`src/rtl/mem_port_arbiter.sv`:
```
// Arbiter that shares one fixed-latency memory port between instruction fetch and data access.
// Issues one registered command per transaction and returns data with a one-cycle ready pulse.
module mem_port_arbiter #(
    parameter int MEM_LAT = 2
) (
    input  logic        clk,
    input  logic        reset,
    input  logic        if_req,
    input  logic [31:0] if_addr,
    output logic [31:0] if_rdata,
    output logic        if_ready,
    input  logic        dm_req,
    input  logic        dm_we,
    input  logic [31:0] dm_addr,
    input  logic [31:0] dm_wdata,
    input  logic [3:0]  dm_wmask,
    output logic [31:0] dm_rdata,
    output logic        dm_ready,
    output logic        stall_f,
    output logic        stall_m,
    output logic        mem_en,
    output logic        mem_we,
    output logic [31:0] mem_addr,
    output logic [31:0] mem_wdata,
    output logic [3:0]  mem_wmask,
    input  logic [31:0] mem_rdata
);

    localparam int CW = $clog2(MEM_LAT + 1);

    typedef enum logic [1:0] {
        IDLE,
        BUSY_I,
        BUSY_D
    } state_t;

    state_t        r_state;
    state_t        w_state_nxt;
    logic [CW-1:0] r_cnt;
    logic          r_last_grant;   // 0 = fetch won last tie-relevant grant, 1 = data
    logic          r_mem_en;
    logic          r_mem_we;
    logic [31:0]   r_mem_addr;
    logic [31:0]   r_mem_wdata;
    logic [3:0]    r_mem_wmask;
    logic          w_grant_i;
    logic          w_grant_d;
    logic          w_cnt_zero;

    assign w_cnt_zero = (r_cnt == '0);

    // NOTE: every signal written here gets a default first, so no path can infer a latch.
    always_comb begin
        w_state_nxt = r_state;
        w_grant_i   = 1'b0;
        w_grant_d   = 1'b0;
        case (r_state)
            IDLE: begin
                // On a tie the side that did not win last time goes first.
                if (if_req && (!dm_req || r_last_grant)) begin
                    w_grant_i   = 1'b1;
                    w_state_nxt = BUSY_I;
                end else if (dm_req) begin
                    w_grant_d   = 1'b1;
                    w_state_nxt = BUSY_D;
                end
            end
            BUSY_I, BUSY_D: begin
                if (w_cnt_zero) w_state_nxt = IDLE;
            end
            default: w_state_nxt = IDLE;
        endcase
    end

    // NOTE: sequential state uses non-blocking assignments so every register samples pre-edge values.
    always_ff @(posedge clk) begin
        if (reset) begin
            r_state      <= IDLE;
            r_cnt        <= '0;
            r_last_grant <= 1'b0;
            r_mem_en     <= 1'b0;
            r_mem_we     <= 1'b0;
            r_mem_addr   <= '0;
            r_mem_wdata  <= '0;
            r_mem_wmask  <= '0;
        end else begin
            r_state  <= w_state_nxt;
            r_mem_en <= w_grant_i | w_grant_d;
            if (w_grant_i) begin
                r_cnt        <= CW'(MEM_LAT);
                r_last_grant <= 1'b0;
                r_mem_we     <= 1'b0;
                r_mem_addr   <= if_addr;
                r_mem_wdata  <= '0;
                r_mem_wmask  <= '0;
            end else if (w_grant_d) begin
                r_cnt        <= CW'(MEM_LAT);
                r_last_grant <= 1'b1;
                r_mem_we     <= dm_we;
                r_mem_addr   <= dm_addr;
                r_mem_wdata  <= dm_wdata;
                r_mem_wmask  <= dm_we ? dm_wmask : 4'h0;
            end else if (r_state != IDLE && !w_cnt_zero) begin
                r_cnt <= r_cnt - CW'(1);
            end
        end
    end

    assign if_ready  = (r_state == BUSY_I) && w_cnt_zero;
    assign dm_ready  = (r_state == BUSY_D) && w_cnt_zero;
    assign if_rdata  = if_ready ? mem_rdata : 32'h0;
    assign dm_rdata  = dm_ready ? mem_rdata : 32'h0;
    assign stall_f   = if_req & ~if_ready;
    assign stall_m   = dm_req & ~dm_ready;
    assign mem_en    = r_mem_en;
    assign mem_we    = r_mem_we;
    assign mem_addr  = r_mem_addr;
    assign mem_wdata = r_mem_wdata;
    assign mem_wmask = r_mem_wmask;

endmodule

```
`config.mk`:
```
export PLATFORM = asap7
export DESIGN_NAME = mem_port_arbiter
export DESIGN_NICKNAME = d
export VERILOG_FILES = /design/src/rtl/mem_port_arbiter.sv
export SDC_FILE = /design/constraint.sdc
export NUM_CORES = 1
export LEC_CHECK = 0
export ABC_AREA = 1
export BUFFER_PORTS_ARGS = -buffer_cell BUFx2_ASAP7_75t_R
export CORE_ASPECT_RATIO = 2
export CORE_UTILIZATION = 51
export CORNER = BC
export DETAILED_ROUTE_END_ITERATION = 7
export MAX_ROUTING_LAYER = M5
export PLACE_DENSITY = 0.95
export SLEW_MARGIN = 10
export SYNTH_ARGS = -nofsm -noshare
export SYNTH_HDL_FRONTEND = slang
export SYNTH_SLANG_ARGS = --single-unit
```
`constraint.sdc`:
```
# times in ps, capacitances in fF
create_clock -name clk -period 350 [get_ports clk]
set_clock_uncertainty 15 [all_clocks]
set_input_delay 17.5 -clock clk [delete_from_list [all_inputs] [get_ports clk]]
set_output_delay 17.5 -clock clk [all_outputs]
set_load 2 [all_outputs]
```
# Word-level counts from Yosys, hierarchy flattened

Cells that the tools add are included.

Bits in registers: 75
Bits of input ports: 137
Output and inout port bits: 138
Logic and storage cells: 52

Add/sub/neg operators: 1
Equality and inequality tests: 4
Mux-type cells: 17
Bitwise logic cells: 5
Reduce and logical (&&, ||, !) cells: 16

Operators with widths:

| cell                  | count |
|---|---|
| $mux W32              | 4 |
| $mux W2               | 6 |
| $mux W1               | 5 |
| $logic_and A1 B1 Y1   | 4 |
| $logic_not A2 Y1      | 2 |
| $mux W4               | 1 |
| $pmux W2 S2           | 1 |
| $reduce_bool A2 Y1    | 2 |
| $reduce_or A2 Y1      | 2 |
| $ne A3 B3 Y1 const B  | 1 |
| $reduce_bool A3 Y1    | 1 |
| $reduce_or A3 Y1      | 1 |
| $and A1 B1 Y1         | 2 |
| $eq A2 B1 Y1 const B  | 1 |
| $eq A2 B2 Y1 const B  | 1 |
| $logic_not A1 Y1      | 2 |
| $ne A2 B2 Y1 const B  | 1 |
| $not A1 Y1            | 2 |
| $reduce_and A2 Y1     | 1 |
| $sub A2 B1 Y2 const B | 1 |
| $logic_or A1 B1 Y1    | 1 |
| $or A1 B1 Y1          | 1 |

# Depth between registers and ports, before layout

Gate-level depths: netlist of run 1.

Depth after elaboration: 7
Mapped depth: 7
Gate-level depth less buffers: 5

# Worst setup path after synthesis of run 1

No wires, ideal clock.

Kind: reg-to-reg
Start: register r_state[0]
End: register r_mem_wdata[0] (netlist: mem_wdata[0])
Library setup time: 15.4 ps
Arrival time: 160.4 ps
Data required time: 319.6 ps
Setup slack: 159.2 ps
Cell stages (with the launch flop): 8
Buffers on the path: 2
Period minus slack after synthesis: 190.8 ps
Cell sequence: DFFHQNx1 > NAND2x2 > INVx2 > AOI21x1 > BUFx3 > BUFx3 > OAI21x1 > NOR2x1

Longest elaborated chain between the ends: 3
Elaborated cells between the ends (all ways): 4
Those cells by class: mux: 2; reduce/logical: 2

RTL lines:

| what                              | line | RTL |
|---|---|---|
| start: declaration                | 37   | `state_t r_state;` |
| start signal: assignment          | 87   | `r_state <= w_state_nxt;` |
| $logic_not A2 Y1 *                | 57   | `case (r_state)` |
| $mux W1                           | 57   |  |
| $reduce_or A2 Y1 (no source line) | n/a  |  |
| end signal: assignment            | 101  | `r_mem_wdata <= dm_wdata;` |
| end: declaration                  | 44   | `logic [31:0] r_mem_wdata;` |

Mark *: on every way between the ends. The rest lies on a longest branch, timed or not.
A chain may end at the register's enable or synchronous reset.

# Worst setup path after layout of run 1

Start: register r_state[1]
End: output port if_rdata[30]

Longest elaborated chain between the ends: 3

RTL lines:

| what                | line | RTL |
|---|---|---|
| $eq A2 B1 Y1        | 109  | `assign if_ready = (r_state == BUSY_I) && w_cnt_zero;` |
| $logic_and A1 B1 Y1 | 109  |  |
| $mux W32            | 111  | `assign if_rdata = if_ready ? mem_rdata : 32'h0;` |
| end: declaration    | 10   | `output logic [31:0] if_rdata,` |

No other way between the ends.

==> impl_metrics.py, run 1 <==
metrics = {
    "run_status": {
        "status": "finished clean",
    },
    "power": {
        "max-vdd-ir-drop_mv": 4.65,
        "switchingPower_mw": 0.395,
        "sw_frac_of_total_pct": 34.6,
        "pwr-share-comb_pct": 41.1,
        "power.leakage_nw": 64.3,
        "pwr_density_cell_mw_per_mm2": 10500,
        "internal_power_mw": 0.747,
        "p_clk_share_pct": 24.8,
        "pwr-share-seq_pct": 34.1,
    },
    "setup_path": {
        "arrival_ps": 247,
        "slowest_stage": "NOR2x1",
        "end_kind": "output port",
        "setup.worst_path.start": "r_state[1]$_SDFFE_PP0P_",
        "crit_path_max_fanout": 34,
        "r2r-start": "r_state[0]$_SDFFE_PP0P_",
        "cp_slowest_stage_delay_ps": 58,
        "cpLargestDelayFamily": "simple AND/OR/NAND/NOR gates",
        "cp_num_buf_inv": 2,
        "r2r_slack_ps": 111,
        "cp.required_ps": 318,
        "critPathKind": "flip-flop to output port",
        "start_kind": "flip-flop",
        "crit_chain": "INVx1 > OR2x2 > NOR2x1 > AND2x2 > BUFx2",
    },
    "synthesis": {
        "seq_area_frac_synth_pct": 32.5,
        "synth_area_sq_um": 67.4,
        "ys_ff_latch": 75,
        "netlist_instances": 621,
        "netlist-cell-type-count": 17,
        "syn-num-nets": 758,
        "syn_avg_cell_area_sq_um": 0.108,
        "ys_warn_count": 1,
    },
    "clock_network": {
        "clk_latency_ps": 47,
        "cts_buffers": 9,
        "cts.clk_slew.worst_paths_ps": 20,
        "cts_setup_buffers": 0,
        "cts.sinks": 75,
        "cts_root_buffer": "BUFx4",
        "cts_tree": "built",
        "cts_hold_buf": 204,
        "cts_buffer_depth": 2,
        "cts_resized": 0,
        "h-tree-depth": 3,
    },
    "timing": {
        "min_period_ps": 279,
        "hold_slack_ps": 3.75,
        "slew_headroom_pct": 49.8,
        "rsz0062_at_grt": "no",
        "setup_viol": 0,
        "slew_viol_final": 0,
        "clock.fmax_ghz": 3.58,
        "tns_ps": 0,
        "tightest_slew_ps": 161,
        "post-route-period-util_pct": 79.7,
        "hold_violations": 0,
    },
    "die": {
        "die_x_um": 10.1,
        "start_util_pct": 52.2,
        "die_h_um": 18.3,
        "core_region_area_sq_um": 129,
        "die-area_sq_um": 185,
        "rows": 59,
        "num_io_pins": 275,
    },
    "finish": {
        "most-common-layout-cells": "BUFx2, INVx1, OAI21x1",
        "antenna_cells": 0,
        "finalNetCount": 1262,
        "areaGrowthSynthToFinish_pct": 62.2,
        "fin_util_pct": 84.7,
        "drive_gt1_share_pct": 55.2,
        "final_common_cell": "BUFx2",
    },
    "global_routing": {
        "gr-total-overflow": 0,
        "grt_pass1_wl_um": 3520,
        "grt_pass1_vias": 7151,
        "grt_max_degree": 40,
        "grtUsageTotal_pct": 19.4,
    },
    "routing": {
        "drt_wl_total_um": 2440,
        "vias": 7453,
        "wl_per_cell_um": 1.95,
        "final_antenna_net_count": 0,
        "drtIter0Drc": 71,
        "drc": 0,
        "vias_per_cell": 5.97,
        "first_pass_iters": 3,
    },
    "placement": {
        "gp_congestion": 0.628,
        "hpwl_um": 1400,
        "port_buffers": 274,
    },
    "worst_hold_path": {
        "min-delay-path-class": "input pin to flip-flop",
        "hold_start": "dm_wdata[23]",
    },
    "run": {
        "cap_violations": 0,
    },
}
sequential cells by signal, summed over array words and instances, names as in the netlist:
name	flops
r_state	2
r_cnt	2
mem_en	1
mem_addr	32
mem_we	1
r_last_grant	1
mem_wmask	4
mem_wdata	32
power by group through the flow:
stage / registers, mW / clock network, mW / logic (mW)
floorplan: 0.398 / 0 / 0.261
global placement: 0.398 / 0 / 0.366
detailed placement: 0.399 / 0 / 0.370
CTS: 0.388 / 0.282 / 0.439
global route: 0.390 / 0.290 / 0.485
finish: 0.389 / 0.283 / 0.470
per-stage QoR:
step | total power, mW | cells | area, sq um | worst slack [ps]
2_1_floorplan | 0.658 | 621 | 67.4 | 159
3_3_place_gp | 0.764 | 985 | 89.0 | 130
3_5_place_dp | 0.769 | 985 | 89.0 | 128
4_1_cts | 1.11 | 1205 | 106 | 74.3
5_1_grt | 1.17 | 1248 | 109 | 64.1
6_report | 1.14 | 1248 | 109 | 71.0
cell families after synthesis:
| family | after synthesis | synth area share (%) |
|---|---|---|
| and+or+nand+nor | 217 | 28.3 |
| buffers and inverters | 180 | 13.5 |
| DFF | 75 | 32.5 |
| AOI/OAI and AO/OA | 149 | 25.8 |
path summary, 6_finish.rpt:
check             cells past startpoint                    endpoint
setup / recovery                      5                if_rdata[30]
hold reg to reg                       3   mem_wdata[6]$_SDFFE_PP0P_
hold / removal                        6  mem_wdata[23]$_SDFFE_PP0P_
setup reg to reg                      6  mem_wdata[18]$_SDFFE_PP0P_
layout make-up:
type                            instances  area [sq um]
Timing Repair Buffer                  529          38.9
Multi-Input combinational cell        366          36.5
Sequential cell                        75          21.9
Fill cell                             433          19.8
Inverter                              144          6.34
Tap cell                              118          3.44
Clock buffer                           15          2.22
Clock inverter                          1        0.0729
tightest hold or removal path: cells and delay by family:
kind / cells / cell delay, ps
buffers and inverters: 4 / 48
and+or+nand+nor: 2 / 14
cells in the mapped netlist (all sizes together):
cell / instances / area [sq um]
OAI21: 102 / 11.9
BUF: 36 / 2.74
AND4: 1 / 0.102
NOR2: 70 / 6.12
INV: 144 / 6.34
AND3: 2 / 0.175
NAND2: 74 / 6.53
AOI21: 41 / 4.78
AND2: 69 / 6.04
DFFHQN: 75 / 21.9
OR2: 1 / 0.0875
AO21: 1 / 0.0875
AOI211: 1 / 0.175
OA21: 4 / 0.408
layer usage:
metal | up-vias | GRT usage (%) | wire, um
M1 | 2848 | - | -
M2 | 3721 | 27.7 | 698
M3 | 714 | 32.5 | 1270
M4 | 170 | 6.20 | 321
M5 | 0 | 5.65 | 146
M6 | 0 | - | 0
M7 | - | - | 0
Power figures use the tool's default switching activity.
==> run 2, diff against run 1 <==
- CORE_UTILIZATION: 51 -> 48
- clock period: 350 -> 281 ps (I/O delays scaled with it)
==> impl_metrics.py, run 2 (synthesis results as in run 1) <==
metrics = {
    "finish": {
        "drive_gt1_share_pct": 57.8,
        "areaGrowthSynthToFinish_pct": 70.3,
        "multi_input_area_sq_um": 36.5,
        "antenna_cells": 0,
        "finalNetCount": 1330,
        "most-common-layout-cells": "BUFx2, INVx1, OAI21x1",
        "final_common_cell": "BUFx2",
        "final-seq-area_sq_um": 21.9,
        "fill_cells": 489,
    },
    "setup_path": {
        "reg2reg_depth": 7,
        "r2r_slack_ps": 51,
        "crit_chain": "INVx1 > OR2x2 > NOR2x1 > BUFx6f > AND2x2 > BUFx2",
        "slowest_stage": "DFFHQNx1",
        "crit_path_max_fanout": 18,
        "cp_slowest_stage_delay_ps": 47,
        "r2r-start": "r_state[0]$_SDFFE_PP0P_",
        "cpLargestDelayFamily": "simple AND/OR/NAND/NOR gates",
        "cp.required_ps": 252,
        "critPathKind": "flip-flop to output port",
        "start_kind": "flip-flop",
        "cp_num_buf_inv": 3,
        "arrival_ps": 234,
        "r2r-end": "mem_we$_SDFFE_PP0P_",
        "end_kind": "output port",
    },
    "routing": {
        "final_antenna_net_count": 0,
        "wirelength_m2_um": 783,
        "drc": 0,
        "wl_m3_um": 1380,
        "drtIter0Drc": 94,
        "vias": 7773,
        "drt_wl_total_um": 2670,
        "vias_per_cell": 5.89,
        "first_pass_iters": 4,
        "route.m4.wl_um": 271,
        "wl_per_cell_um": 2.02,
    },
    "die": {
        "core_region_area_sq_um": 137,
        "die_x_um": 10.4,
        "num_io_pins": 275,
        "die-area_sq_um": 195,
        "die_h_um": 18.8,
        "rows": 61,
        "start_util_pct": 49.2,
    },
    "timing": {
        "clock.fmax_ghz": 3.81,
        "post-route-period-util_pct": 93.5,
        "tns_ps": 0,
        "tightest_slew_ps": 114,
        "hold_violations": 0,
        "min_period_ps": 263,
        "slew_headroom_pct": 64.3,
        "hold_slack_ps": 0.305,
        "rsz0062_at_grt": "no",
        "setup_viol": 0,
        "slew_viol_final": 0,
    },
    "global_routing": {
        "grt_pass1_vias": 7258,
        "use_m2_pct": 25.2,
        "top_usage_layer": "M3",
        "m4_usage_pct": 4.64,
        "grtUsagem3_pct": 32.0,
        "grt_pass1_wl_um": 3510,
        "grt_max_degree": 40,
        "grtUsageTotal_pct": 18.5,
        "gr-total-overflow": 0,
    },
    "clock_network": {
        "clk_latency_ps": 48,
        "cts_buffers": 9,
        "cts_buffer_depth": 2,
        "h-tree-depth": 3,
        "cts.clk_slew.worst_paths_ps": 21,
        "cts_setup_buffers": 0,
        "cts_root_buffer": "BUFx4",
        "cts_hold_buf": 205,
        "cts_tree": "built",
        "cts_resized": 0,
        "cts.sinks": 75,
    },
    "power": {
        "power.leakage_nw": 68.2,
        "max-vdd-ir-drop_mv": 4.54,
        "pwr_density_cell_mw_per_mm2": 12900,
    },
    "worst_hold_path": {
        "min_to": "mem_addr[16]$_SDFFE_PP0P_",
        "hold_depth": 7,
        "hold_start": "if_addr[16]",
        "min-delay-path-class": "input pin to flip-flop",
    },
    "placement": {
        "gp_congestion": 0.601,
        "port_buffers": 274,
        "hpwl_um": 1460,
    },
    "run": {
        "cap_violations": 0,
    },
    "run_status": {
        "status": "finished clean",
    },
}
==> run 2: layout make-up <==
type / count / area share [%]
Timing Repair Buffer: 597 / 38.4
Multi-Input combinational cell: 366 / 31.8
Sequential cell: 75 / 19.1
Inverter: 144 / 5.53
Tap cell: 122 / 3.10
Clock buffer: 14 / 1.93
Clock inverter: 2 / 0.191
==> run 2: how the worst max path moves through the flow <==
stage	from	endpoint	cells past startpoint
after global routing	r_state[1]$_SDFFE_PP0P_	if_rdata[11]	6
final	r_state[1]$_SDFFE_PP0P_	if_rdata[11]	6
after detailed placement	r_state[1]$_SDFFE_PP0P_	if_rdata[5]	6
after global placement	r_state[0]$_SDFFE_PP0P_	r_state[1]$_SDFFE_PP0P_	4
after CTS	r_state[1]$_SDFFE_PP0P_	if_rdata[5]	6
after floorplan	r_state[0]$_SDFFE_PP0P_	mem_wdata[0]$_SDFFE_PP0P_	7
==> run 2: through the flow <==
stage	setup WS [ps]	cells	power (mW)	area, sq um	utilization (%)
2_1_floorplan	90.2	621	0.820	67.4	-
3_3_place_gp	78.4	1000	0.957	90.1	65.8
3_5_place_dp	78.3	1000	0.963	90.1	65.8
4_1_cts	23.9	1221	1.41	107	78.5
5_1_grt	11.4	1320	1.51	115	83.7
6_report	18.4	1320	1.48	115	83.7
==> run 2: where the power goes <==
part | internal, mW | total [mW] | switching [mW]
sequential | 0.467 | 0.485 | 0.0179
combinational | 0.281 | 0.618 | 0.337
clock | 0.214 | 0.373 | 0.159
total | 0.962 | 1.48 | 0.514
==> run 2: routing by layer <==
layer  vias up  part of all wire (%)
M4         208                    10
M5           0                   8.7
M7           -                     0
M6           0                     0
M1        2984                     -
M2        3921                    29
M3         660                    52
==> run 2: worst min-delay path, stage by stage <==
cell and delay [ps]:
BUFx2 10, INVx1 5, NAND2x1 6, NAND2x1 8, BUFx2 13, AOI21x1 6
BUFx2 12
==> run 3, diff against run 2 <==
- CORE_UTILIZATION: 48 -> 49
- CTS_BUF_LIST: default -> BUFx8_ASAP7_75t_R
==> impl_metrics.py, run 3 (synthesis results as in run 1) <==
metrics = {
    "timing": {
        "rsz0062_at_grt": "no",
        "setup_viol": 0,
        "tns_ps": 0,
        "tightest_slew_ps": 113,
        "post-route-period-util_pct": 83.2,
        "hold_violations": 0,
        "slew_viol_final": 0,
        "slew_headroom_pct": 64.8,
        "min_period_ps": 234,
        "clock.fmax_ghz": 4.28,
    },
    "finish": {
        "fill_cells": 488,
        "antenna_cells": 0,
        "areaGrowthSynthToFinish_pct": 61.9,
        "fin_area_sq_um": 109,
        "most-common-layout-cells": "BUFx2, INVx1, OAI21x1",
        "finalNetCount": 1260,
        "drive_gt1_share_pct": 55.0,
        "final_common_cell": "BUFx2",
    },
    "setup_path": {
        "r2r_slack_ps": 50,
        "r2r-end": "mem_we$_SDFFE_PP0P_",
        "cp.required_ps": 252,
        "crit_path_max_fanout": 34,
        "slowest_stage": "DFFHQNx1",
        "arrival_ps": 205,
        "r2r-start": "r_state[0]$_SDFFE_PP0P_",
        "cp_slowest_stage_delay_ps": 44,
        "end_kind": "output port",
        "start_kind": "flip-flop",
        "crit_chain": "INVx1 > OR2x2 > NOR2x1 > BUFx3 > AND2x2 > BUFx2",
        "reg2reg_depth": 6,
        "critPathKind": "flip-flop to output port",
    },
    "worst_hold_path": {
        "hold_start": "if_addr[23]",
        "min-delay-path-class": "input pin to flip-flop",
        "hold_depth": 6,
        "min_to": "mem_addr[23]$_SDFFE_PP0P_",
    },
    "die": {
        "rows": 61,
        "num_io_pins": 275,
        "core_region_area_sq_um": 136,
        "die-area_sq_um": 191,
        "start_util_pct": 49.5,
        "die_x_um": 10.3,
        "die_h_um": 18.6,
    },
    "power": {
        "switchingPower_mw": 0.490,
        "sw_frac_of_total_pct": 35.7,
        "max-vdd-ir-drop_mv": 4.86,
        "pwr-share-seq_pct": 35.4,
        "pwr-share-comb_pct": 42.0,
        "power.leakage_nw": 64.1,
        "pwr_density_cell_mw_per_mm2": 12600,
        "internal_power_mw": 0.882,
        "p_clk_share_pct": 22.5,
    },
    "routing": {
        "vias_per_cell": 5.80,
        "wl_per_cell_um": 1.83,
        "wl_m3_um": 1150,
        "final_antenna_net_count": 0,
        "drc": 0,
        "vias": 7245,
        "wirelength_m2_um": 715,
        "route.m4.wl_um": 243,
        "drtIter0Drc": 75,
        "highest-signal-layer": "M5",
        "drt_wl_total_um": 2290,
        "first_pass_iters": 4,
    },
    "run": {
        "cap_violations": 0,
    },
    "placement": {
        "hpwl_um": 1420,
        "gp_congestion": 0.607,
        "post_dp_cell_area_sq_um": 89.6,
        "port_buffers": 274,
    },
    "global_routing": {
        "grt_max_degree": 40,
        "grt_pass1_vias": 7092,
        "grt_pass1_wl_um": 3470,
        "gr-total-overflow": 0,
        "grtUsageTotal_pct": 18.4,
    },
    "run_status": {
        "status": "finished clean",
    },
    "clock_network": {
        "cts.clk_slew.worst_paths_ps": 12,
        "cts.sinks": 75,
        "cts_buffers": 9,
        "cts_tree": "built",
        "cts_buffer_depth": 2,
        "h-tree-depth": 3,
        "cts_root_buffer": "BUFx8",
        "cts_resized": 0,
        "clk_latency_ps": 40,
    },
}
## run 3: cell count changes in the layout (fill, tap and decap cells not counted), sizes merged
cell  delta
BUF     -75
INV      +5
## run 3: timing repair
item | 4_1_cts | 5_1_grt
hold buffers | 206 | 34
hold endpoints to repair | 72 | 11
setup buffers | 0 | 0
## run 3: worst max-delay path by stage
stage | start | to | slack (ps)
after detailed placement | r_state[0]$_SDFFE_PP0P_ | mem_wmask[0]$_SDFFE_PP0P_ | 65
final | r_state[1]$_SDFFE_PP0P_ | if_rdata[27] | 47
after floorplan | r_state[0]$_SDFFE_PP0P_ | mem_wdata[0]$_SDFFE_PP0P_ | 90
after global placement | r_state[0]$_SDFFE_PP0P_ | r_state[1]$_SDFFE_PP0P_ | 68
after CTS | r_state[1]$_SDFFE_PP0P_ | if_rdata[27] | 50
after global routing | r_state[1]$_SDFFE_PP0P_ | if_rdata[29] | 40
## run 3: metrics by stage
stage	util [%]	std cells	hold WS, ps	power, mW	setup WS (ps)
floorplan	-	621	-6.22	0.820	90.2
global placement	65.8	994	9.79	0.953	67.7
detailed placement	65.8	994	10.3	0.959	64.7
CTS	78.3	1216	-16.6	1.34	50.2
global route	80.2	1250	0.0618	1.41	39.6
finish	80.2	1250	1.09	1.37	47.1
## run 3: critical path: cells and delay by family (launching register included)
kind / cells / cell delay, ps
buffers and inverters: 3 / 58
flip-flops: 1 / 44
AND/OR/NAND/NOR: 3 / 53
## run 3: power by group through the flow
| stage | Combinational, mW | Clock [mW] | Sequential [mW] |
|---|---|---|---|
| floorplan | 0.325 | 0 | 0.495 |
| global placement | 0.457 | 0 | 0.496 |
| detailed placement | 0.462 | 0 | 0.497 |
| CTS | 0.549 | 0.308 | 0.485 |
| global route | 0.598 | 0.321 | 0.487 |
| finish | 0.576 | 0.309 | 0.486 |
## run 3: layout make-up
| class | count | area, sq um | share of cell area, % |
|---|---|---|---|
| Clock buffer | 9 | 1.57 | 1.44 |
| Clock inverter | 7 | 0.437 | 0.401 |
| Inverter | 144 | 6.34 | 5.81 |
| Multi-Input combinational cell | 366 | 36.5 | 33.4 |
| Sequential cell | 75 | 21.9 | 20.0 |
| Tap cell | 122 | 3.56 | 3.26 |
| Timing Repair Buffer | 527 | 38.8 | 35.6 |
## run 3: per-layer routing
metal / up-vias / GRT usage, %
M7: - / -
M6: 0 / -
M5: 0 / 6.75
M4: 184 / 4.92
M3: 582 / 30.3
M2: 3635 / 26.7
M1: 2844 / -
